==> src/rtl/uart_rx_fifo_if.sv <==
// Bus between the UART receiver / host and the receive FIFO.
// Handshake: Push_Data is a one-cycle strobe with no back-pressure. A push
// that cannot be stored is dropped and flagged on FIFO_Overflow. Pop_Data is
// level-sampled; each cycle it is high with Count > 0 pops one entry, and
// that entry is visible on Data_Out/Err_Out the following cycle.
interface uart_rx_fifo_if #(
   parameter int DATA_BITS  = 8,
   parameter int FIFO_WIDTH = 8
);
   logic                  Push_Data;
   logic [DATA_BITS-1:0]  Data_In;
   logic [2:0]            Err_In;
   logic                  Pop_Data;
   logic [DATA_BITS-1:0]  Data_Out;
   logic [2:0]            Err_Out;
   logic                  FIFO_Empty;
   logic                  FIFO_Full;
   logic                  FIFO_Overflow;
   logic                  RTS;
   logic [FIFO_WIDTH:0]   Count;
   logic                  Rts_Hold_Dbg;   // RTS state machine: 1 = HOLD, 0 = SEND

   modport slave (
      input  Push_Data, Data_In, Err_In, Pop_Data,
      output Data_Out, Err_Out, FIFO_Empty, FIFO_Full, FIFO_Overflow, RTS,
             Count, Rts_Hold_Dbg
   );

   modport master (
      output Push_Data, Data_In, Err_In, Pop_Data,
      input  Data_Out, Err_Out, FIFO_Empty, FIFO_Full, FIFO_Overflow, RTS,
             Count, Rts_Hold_Dbg
   );
endinterface

==> src/rtl/uart_rx_fifo.sv <==
// UART receive FIFO: circular buffer of {err, data} frames with registered
// pop output, Empty/Full/Overflow flags and RTS flow control with hysteresis.
// Optional feature macro: UART_RX_FIFO_ERR_DROP_EN -- when defined, frames
// with a non-zero error code are discarded at the push side.
module uart_rx_fifo #(
   parameter int DATA_BITS  = 8,
   parameter int FIFO_WIDTH = 8
) (
   input  logic           Clk,
   input  logic           Rst,
   uart_rx_fifo_if.slave  bus
);
   localparam int ENTRIES = 2 ** FIFO_WIDTH;
   localparam int CNT_W   = FIFO_WIDTH + 1;
   localparam int WORD_W  = DATA_BITS + 3;

   localparam logic [CNT_W-1:0] CNT_MAX  = CNT_W'(ENTRIES);
   localparam logic [CNT_W-1:0] FULL_TH  = CNT_W'(ENTRIES / 2 + 1);
   localparam logic [CNT_W-1:0] LOW_TH   = CNT_W'(ENTRIES / 4);
   localparam logic [CNT_W-1:0] CNT_ZERO = '0;
   localparam logic [CNT_W-1:0] CNT_ONE  = CNT_W'(1);

   typedef enum logic {
      RTS_SEND = 1'b0,
      RTS_HOLD = 1'b1
   } rts_state_e;

   logic [WORD_W-1:0]     mem [ENTRIES];

   logic [FIFO_WIDTH-1:0] wr_ptr_q, wr_ptr_d;
   logic [FIFO_WIDTH-1:0] rd_ptr_q, rd_ptr_d;
   logic [CNT_W-1:0]      count_q, count_d;
   logic [DATA_BITS-1:0]  data_out_q, data_out_d;
   logic [2:0]            err_out_q, err_out_d;
   logic                  empty_q, empty_d;
   logic                  full_q, full_d;
   logic                  ovf_q, ovf_d;
   rts_state_e            state_q, state_d;

   logic                  err_ok;
   logic                  pop_acc;
   logic                  push_acc;
   logic                  push_drop;
   logic [WORD_W-1:0]     rd_word;

   // Accept/drop decisions for this cycle's push and pop.
   always_comb begin
`ifdef UART_RX_FIFO_ERR_DROP_EN
      err_ok = (bus.Err_In == 3'b000);
`else
      err_ok = 1'b1;
`endif
      pop_acc   = bus.Pop_Data && (count_q != CNT_ZERO);
      // A pop in the same cycle frees the head slot, so a full FIFO still accepts.
      push_acc  = bus.Push_Data && err_ok && ((count_q < CNT_MAX) || pop_acc);
      push_drop = bus.Push_Data && err_ok && (count_q == CNT_MAX) && !pop_acc;
      rd_word   = mem[rd_ptr_q];
   end

   // Next pointers, count, output register and flags derived from next count.
   always_comb begin
      wr_ptr_d   = wr_ptr_q;
      rd_ptr_d   = rd_ptr_q;
      count_d    = count_q;
      data_out_d = data_out_q;
      err_out_d  = err_out_q;
      ovf_d      = ovf_q;

      if (push_acc) begin
         wr_ptr_d = wr_ptr_q + 1'b1;
      end
      if (pop_acc) begin
         rd_ptr_d   = rd_ptr_q + 1'b1;
         data_out_d = rd_word[DATA_BITS-1:0];
         // With error dropping enabled only error-free frames are stored,
         // so this field is then always zero.
         err_out_d  = rd_word[WORD_W-1:DATA_BITS];
         ovf_d      = 1'b0;
      end
      if (push_drop) begin
         ovf_d = 1'b1;
      end

      if (push_acc && !pop_acc) begin
         count_d = count_q + CNT_ONE;
      end else if (pop_acc && !push_acc) begin
         count_d = count_q - CNT_ONE;
      end

      empty_d = (count_d == CNT_ZERO);
      full_d  = (count_d >= FULL_TH);
   end

   // RTS hysteresis: drop at the Full threshold, reassert at quarter occupancy.
   always_comb begin
      state_d = state_q;
      case (state_q)
         RTS_SEND: if (count_d >= FULL_TH) state_d = RTS_HOLD;
         RTS_HOLD: if (count_d <= LOW_TH)  state_d = RTS_SEND;
         default:  state_d = RTS_SEND;
      endcase
   end

   // Control and output registers with synchronous active-low reset.
   always_ff @(posedge Clk) begin
      if (!Rst) begin
         wr_ptr_q   <= '0;
         rd_ptr_q   <= '0;
         count_q    <= '0;
         data_out_q <= '0;
         err_out_q  <= '0;
         empty_q    <= 1'b1;
         full_q     <= 1'b0;
         ovf_q      <= 1'b0;
         state_q    <= RTS_SEND;
      end else begin
         wr_ptr_q   <= wr_ptr_d;
         rd_ptr_q   <= rd_ptr_d;
         count_q    <= count_d;
         data_out_q <= data_out_d;
         err_out_q  <= err_out_d;
         empty_q    <= empty_d;
         full_q     <= full_d;
         ovf_q      <= ovf_d;
         state_q    <= state_d;
      end
   end

   // Storage array; contents survive reset, only the pointers are cleared.
   always_ff @(posedge Clk) begin
      if (Rst && push_acc) begin
         mem[wr_ptr_q] <= {bus.Err_In, bus.Data_In};
      end
   end

   assign bus.Data_Out      = data_out_q;
   assign bus.Err_Out       = err_out_q;
   assign bus.Count         = count_q;
   assign bus.FIFO_Empty    = empty_q;
   assign bus.FIFO_Full     = full_q;
   assign bus.FIFO_Overflow = ovf_q;
   assign bus.RTS           = (state_q == RTS_SEND);
   assign bus.Rts_Hold_Dbg  = (state_q == RTS_HOLD);
endmodule

==> src/flat_wrapper.sv <==
// flat-port wrapper written by rule: the top's interface ports become plain ports
module uart_rx_fifo_flat 
#(
   parameter int DATA_BITS  = 8,
   parameter int FIFO_WIDTH = 8
)
  (Clk, Rst, bus_Push_Data, bus_Data_In, bus_Err_In, bus_Pop_Data, bus_Data_Out, bus_Err_Out, bus_FIFO_Empty, bus_FIFO_Full, bus_FIFO_Overflow, bus_RTS, bus_Count, bus_Rts_Hold_Dbg);
  uart_rx_fifo_if #(.DATA_BITS(DATA_BITS), .FIFO_WIDTH(FIFO_WIDTH)) bus_i ();
  input  logic Clk;
  input  logic Rst;
  input wire logic [$bits(bus_i.Push_Data)-1:0] bus_Push_Data;
  input wire logic [$bits(bus_i.Data_In)-1:0] bus_Data_In;
  input wire logic [$bits(bus_i.Err_In)-1:0] bus_Err_In;
  input wire logic [$bits(bus_i.Pop_Data)-1:0] bus_Pop_Data;
  output wire logic [$bits(bus_i.Data_Out)-1:0] bus_Data_Out;
  output wire logic [$bits(bus_i.Err_Out)-1:0] bus_Err_Out;
  output wire logic [$bits(bus_i.FIFO_Empty)-1:0] bus_FIFO_Empty;
  output wire logic [$bits(bus_i.FIFO_Full)-1:0] bus_FIFO_Full;
  output wire logic [$bits(bus_i.FIFO_Overflow)-1:0] bus_FIFO_Overflow;
  output wire logic [$bits(bus_i.RTS)-1:0] bus_RTS;
  output wire logic [$bits(bus_i.Count)-1:0] bus_Count;
  output wire logic [$bits(bus_i.Rts_Hold_Dbg)-1:0] bus_Rts_Hold_Dbg;
  assign bus_i.Push_Data = bus_Push_Data;
  assign bus_i.Data_In = bus_Data_In;
  assign bus_i.Err_In = bus_Err_In;
  assign bus_i.Pop_Data = bus_Pop_Data;
  assign bus_Data_Out = bus_i.Data_Out;
  assign bus_Err_Out = bus_i.Err_Out;
  assign bus_FIFO_Empty = bus_i.FIFO_Empty;
  assign bus_FIFO_Full = bus_i.FIFO_Full;
  assign bus_FIFO_Overflow = bus_i.FIFO_Overflow;
  assign bus_RTS = bus_i.RTS;
  assign bus_Count = bus_i.Count;
  assign bus_Rts_Hold_Dbg = bus_i.Rts_Hold_Dbg;
  uart_rx_fifo #(.DATA_BITS(DATA_BITS), .FIFO_WIDTH(FIFO_WIDTH)) u_core (.Clk(Clk), .Rst(Rst), .bus(bus_i));
endmodule
==> config.mk <==
export PLATFORM = ihp-sg13g2
export DESIGN_NAME = uart_rx_fifo_flat
export DESIGN_NICKNAME = d
export VERILOG_FILES = /design/src/rtl/uart_rx_fifo_if.sv /design/src/rtl/uart_rx_fifo.sv /design/src/flat_wrapper.sv
export SDC_FILE = /design/constraint.sdc
export NUM_CORES = 2
export LEC_CHECK = 0
export BUFFER_PORTS_ARGS = -buffer_cell sg13g2_buf_2
export CAP_MARGIN = 20
export CORE_MARGIN = 24
export CORE_UTILIZATION = 60
export CTS_BUF_LIST = sg13g2_buf_8 sg13g2_buf_16
export DETAILED_ROUTE_END_ITERATION = 16
export PLACE_DENSITY = 0.79
export REMOVE_ABC_BUFFERS = 1
export SYNTH_ARGS = -nofsm -noshare
export SYNTH_HDL_FRONTEND = slang
export SYNTH_SLANG_ARGS = --single-unit
==> constraint.sdc <==
create_clock -name Clk -period 1.8 [get_ports Clk]
set_input_delay 0.36 -clock Clk [delete_from_list [all_inputs] [get_ports Clk]]
set_output_delay 0.36 -clock Clk [all_outputs]
set_load 0.02 [all_outputs]
==> impl_metrics.env <==
export IMPL_io_buffers=39
export IMPL_rr_startpoint="u_core.rd_ptr_q[1]$_SDFFE_PN0P_"
export IMPL_fillers=14900
export IMPL_grt_pass1_wl_um=810000
export IMPL_cp_required_ns=2.15
export IMPL_synthTopCellsByArea="dfrbpq_1 56%, mux2_1 21%, mux4_1 10%"
export IMPL_wl_metal2_um=286000
export IMPL_dpl_cell_count=13100
export IMPL_vias=87900
export IMPL_cts_buffer_depth=4
export IMPL_drt_wl_total_um=570000
export IMPL_synthTopCellsByCount="2886 x mux2_1, 2856 x dfrbpq_1, 684 x mux4_1"
export IMPL_die_height_um=692
export IMPL_setup_viol_count_final=11
export IMPL_start_util_pct=60.5
export IMPL_startpoint_type="flip-flop"
export IMPL_grt_use_total_pct=14.7
export IMPL_layout_drive_gt1_share_pct=15.7
export IMPL_ys_types=40
export IMPL_final_antenna_net_count=0
export IMPL_path_cells="buf_8 -> nor2b_2 -> buf_2 -> buf_8 -> buf_1 -> a221oi_1 -> a221oi_1 -> buf_4 -> or4_1 -> o21ai_1 -> a221oi_1 -> a21oi_1"
export IMPL_cp_arrival_ns=2.47
export IMPL_worstSetupPathType="flip-flop to flip-flop"
export IMPL_drt_iter0_markers=6257
export IMPL_grt_max_degree=17
export IMPL_cts_htree_levels=6
export IMPL_cp_startpoint="u_core.rd_ptr_q[1]$_SDFFE_PN0P_"
export IMPL_ys_ff_latch=2856
export IMPL_yosysTopAreaCell="dfrbpq_1"
export IMPL_tightest_slew_ns=0.560
export IMPL_coreArea_um2=412000
export IMPL_ir_drop_mv=14.4
export IMPL_dp_hpwl_um=431000
export IMPL_wl_per_cell_um=41.9
export IMPL_worst_slack_ns=-0.321
export IMPL_routed_wl_metal3_um=250000
export IMPL_n_tap_cell=0
export IMPL_nets=13600
export IMPL_maxSlewViolCount=0
export IMPL_antenna_found_initial=7
export IMPL_critical_path_max_stage_delay_ns=0.32
export IMPL_slew_headroom_pct=77.7
export IMPL_pin_count=40
export IMPL_timing_final_crit_share_pct=118
export IMPL_clk_latency_ns=0.49
export IMPL_yosysWarnings=1
export IMPL_crit_slowest_cell="a221oi_1"
export IMPL_crit_path_end_kind="flip-flop"
export IMPL_clock_skew_ns=0.0166
export IMPL_syn_area_um2=249000
export IMPL_dieArea_um2=479000
export IMPL_topRoutingLayerUsed="Metal5"
export IMPL_final_util_pct=74.4
export IMPL_grt_remaining_overflow=0
export IMPL_cap_viol_max_count=0
export IMPL_rows=169
export IMPL_crit_top_cell="a221oi_1"
export IMPL_dr_pass1_iters=5
export IMPL_min_delay_start="bus_Err_In[1]"
export IMPL_violations="max-fanout violations, negative setup slack"
export IMPL_avgSynthCellArea_um2=27.6
export IMPL_final_cell_count_no_fill=13600
export IMPL_area_growth_pct=22.9
export IMPL_synthCells=9039
export IMPL_leakagePower_nw=9220
export IMPL_chipWidth_um=692
export IMPL_cp_max_fo=7
export IMPL_synth_ff_type="dfrbpq_1"
export IMPL_grt_pass1_vias=92400
export IMPL_clkSinkCount=2856
export IMPL_cts_buffers=438
export IMPL_rsz0062_at_grt="true"
export IMPL_cts_root_buf="buf_16"
export IMPL_timing_fmax_ghz=0.471
export IMPL_period_minus_slack_ns=2.12
export IMPL_outcome="finished, violations left"
export IMPL_metal4_length_um=32200
export IMPL_drv_fanout=2
export IMPL_clkTransAtPathRegs_ns=0.03
export IMPL_final_hold_violation_count=0
export IMPL_synth_top_cell_area_share_pct=56.2
export IMPL_globalplace_congestion=0.550
export IMPL_seq_area_frac_synth_pct=56.2
export IMPL_powerDensity_nw_per_um2=537
export IMPL_cts_tree="done"
export IMPL_drc=0
export IMPL_routed_via_density=6.47
export IMPL_hold_class="primary input to flip-flop"
export IMPL_yosysMostFrequentCell="mux2_1"
==> per-layer routing <==
metal | vias to the layer above | global-route usage (%)
Metal1 | 42400 | -
Metal5 | - | 0.163
Metal3 | 2959 | 23.7
Metal4 | 141 | 1.53
Metal2 | 42500 | 34.7
==> report_power, final <==
part / internal, mW / total (mW) / switching (mW)
Clock: 37.6 / 57.1 / 19.5
Sequential: 86.8 / 87.2 / 0.447
Combinational: 11.9 / 20.4 / 8.41
==> layout by cell type, fill, tap and decap left out, types with 3 or more instances in the layout <==
| cell | instances |
|---|---|
| mux2_1 | 2881 |
| buf_2 | 482 |
| a22oi_1 | 61 |
| buf_4 | 258 |
| or2_1 | 16 |
| and2_1 | 29 |
| buf_8 | 525 |
| xnor2_1 | 16 |
| tiehi | 2856 |
| and4_1 | 5 |
| nor4_2 | 11 |
| nand2_2 | 58 |
| a21oi_2 | 13 |
| nor2b_2 | 4 |
| nand2b_2 | 3 |
| nor2b_1 | 27 |
| a21oi_1 | 70 |
| nor2_1 | 99 |
| mux2_2 | 23 |
| dfrbpq_1 | 2854 |
| inv_1 | 22 |
| xor2_1 | 8 |
| buf_16 | 533 |
| nand2b_1 | 212 |
| and3_1 | 4 |
| buf_1 | 899 |
| nor3_1 | 45 |
| nand4_1 | 38 |
| nand2_1 | 172 |
| nand3b_1 | 6 |
| mux4_1 | 684 |
| nor4_1 | 20 |
| a221oi_1 | 62 |
| a21o_1 | 18 |
| o21ai_1 | 219 |
| nor3_2 | 19 |
| nand3_1 | 125 |
| nor2_2 | 203 |
==> sequential cells by signal, indices dropped and copies added, names as in the netlist <==
name,flops
u_core.bus.FIFO_Full,1
u_core.bus.FIFO_Overflow,1
u_core.wr_ptr_q,8
u_core.bus.Rts_Hold_Dbg,1
u_core.mem,2816
u_core.bus.Data_Out,8
u_core.rd_ptr_q,8
u_core.bus.Err_Out,3
u_core.bus.FIFO_Empty,1
u_core.bus.Count,9
==> cell type report <==
| cell class | instances | area (um2) | area share (%) |
|---|---|---|---|
| flip-flops and latches | 2856 | 140000 | 45.7 |
| clock buffers | 465 | 21100 | 6.89 |
| diodes | 1 | 5.44 | 0.00178 |
| inverters | 23 | 127 | 0.0415 |
| tie cells | 2856 | 20700 | 6.77 |
| multi-input cells | 5161 | 94300 | 30.8 |
| repair buffers | 2234 | 30100 | 9.84 |
==> worst paths after layout <==
check | cells after the start | slack (ns) | endpoint
max | 12 | -0.32 | u_core.bus.Data_Out[5]$_SDFFE_PN0P_
max reg2reg | 12 | -0.32 | u_core.bus.Data_Out[5]$_SDFFE_PN0P_
min reg2reg | 1 | 0.31 | u_core.mem[232][10]$_DFFE_PP_
min | 2 | 0.19 | u_core.mem[81][9]$_DFFE_PP_
==> kinds of logic (layout without fill, tap and decap cells) <==
group,count (synthesis),in the layout,share of synthesized area [%]
buffers and inverters,1021,2722,6.14
DFF,2856,2856,56.2
muxes,3588,3588,31.6
AOI/OAI and AO/OA,445,445,1.83
other,1,2857,0.00291
and+or+nand+nor,1104,1104,4.10
xor gates and xnor gates,24,24,0.140
==> worst max-delay path, delay by kind of cell (launching register included) <==
kind / cells / cell delay [ns]
simple gates: 2 / 0.29
buf+inv: 5 / 0.71
flops: 1 / 0.22
compound gates: 5 / 0.74
==> metrics by stage <==
| stage | worst slack (ns) | hold slack [ns] | area [um2] | setup TNS [ns] | power (mW) |
|---|---|---|---|---|---|
| 3_5_place_dp | -0.541 | 0.298 | 283000 | -154.98 | 107 |
| 2_1_floorplan | -21.30 | 0.297 | 255000 | -788.30 | 101 |
| 5_1_grt | -0.456 | 0.0115 | 306000 | -4.24 | 167 |
| 3_3_place_gp | -0.573 | 0.298 | 283000 | -108.61 | 107 |
| 4_1_cts | -0.345 | 0.0124 | 305000 | -3.35 | 164 |
| 6_report | -0.321 | 0.195 | 306000 | -2.54 | 165 |
==> timing repair <==
| action | CTS | global route |
|---|---|---|
| setup buffers | 28 | 25 |
| hold buffers | 2 | 0 |
| setup endpoints to repair | 12 | 157 |
| gates resized for setup | 103 | 84 |
| pin swaps | 42 | 49 |
| gates cloned | 0 | 0 |
| hold endpoints to repair | 3 | 0 |
No activity file was read; power rests on OpenSTA's default activity.
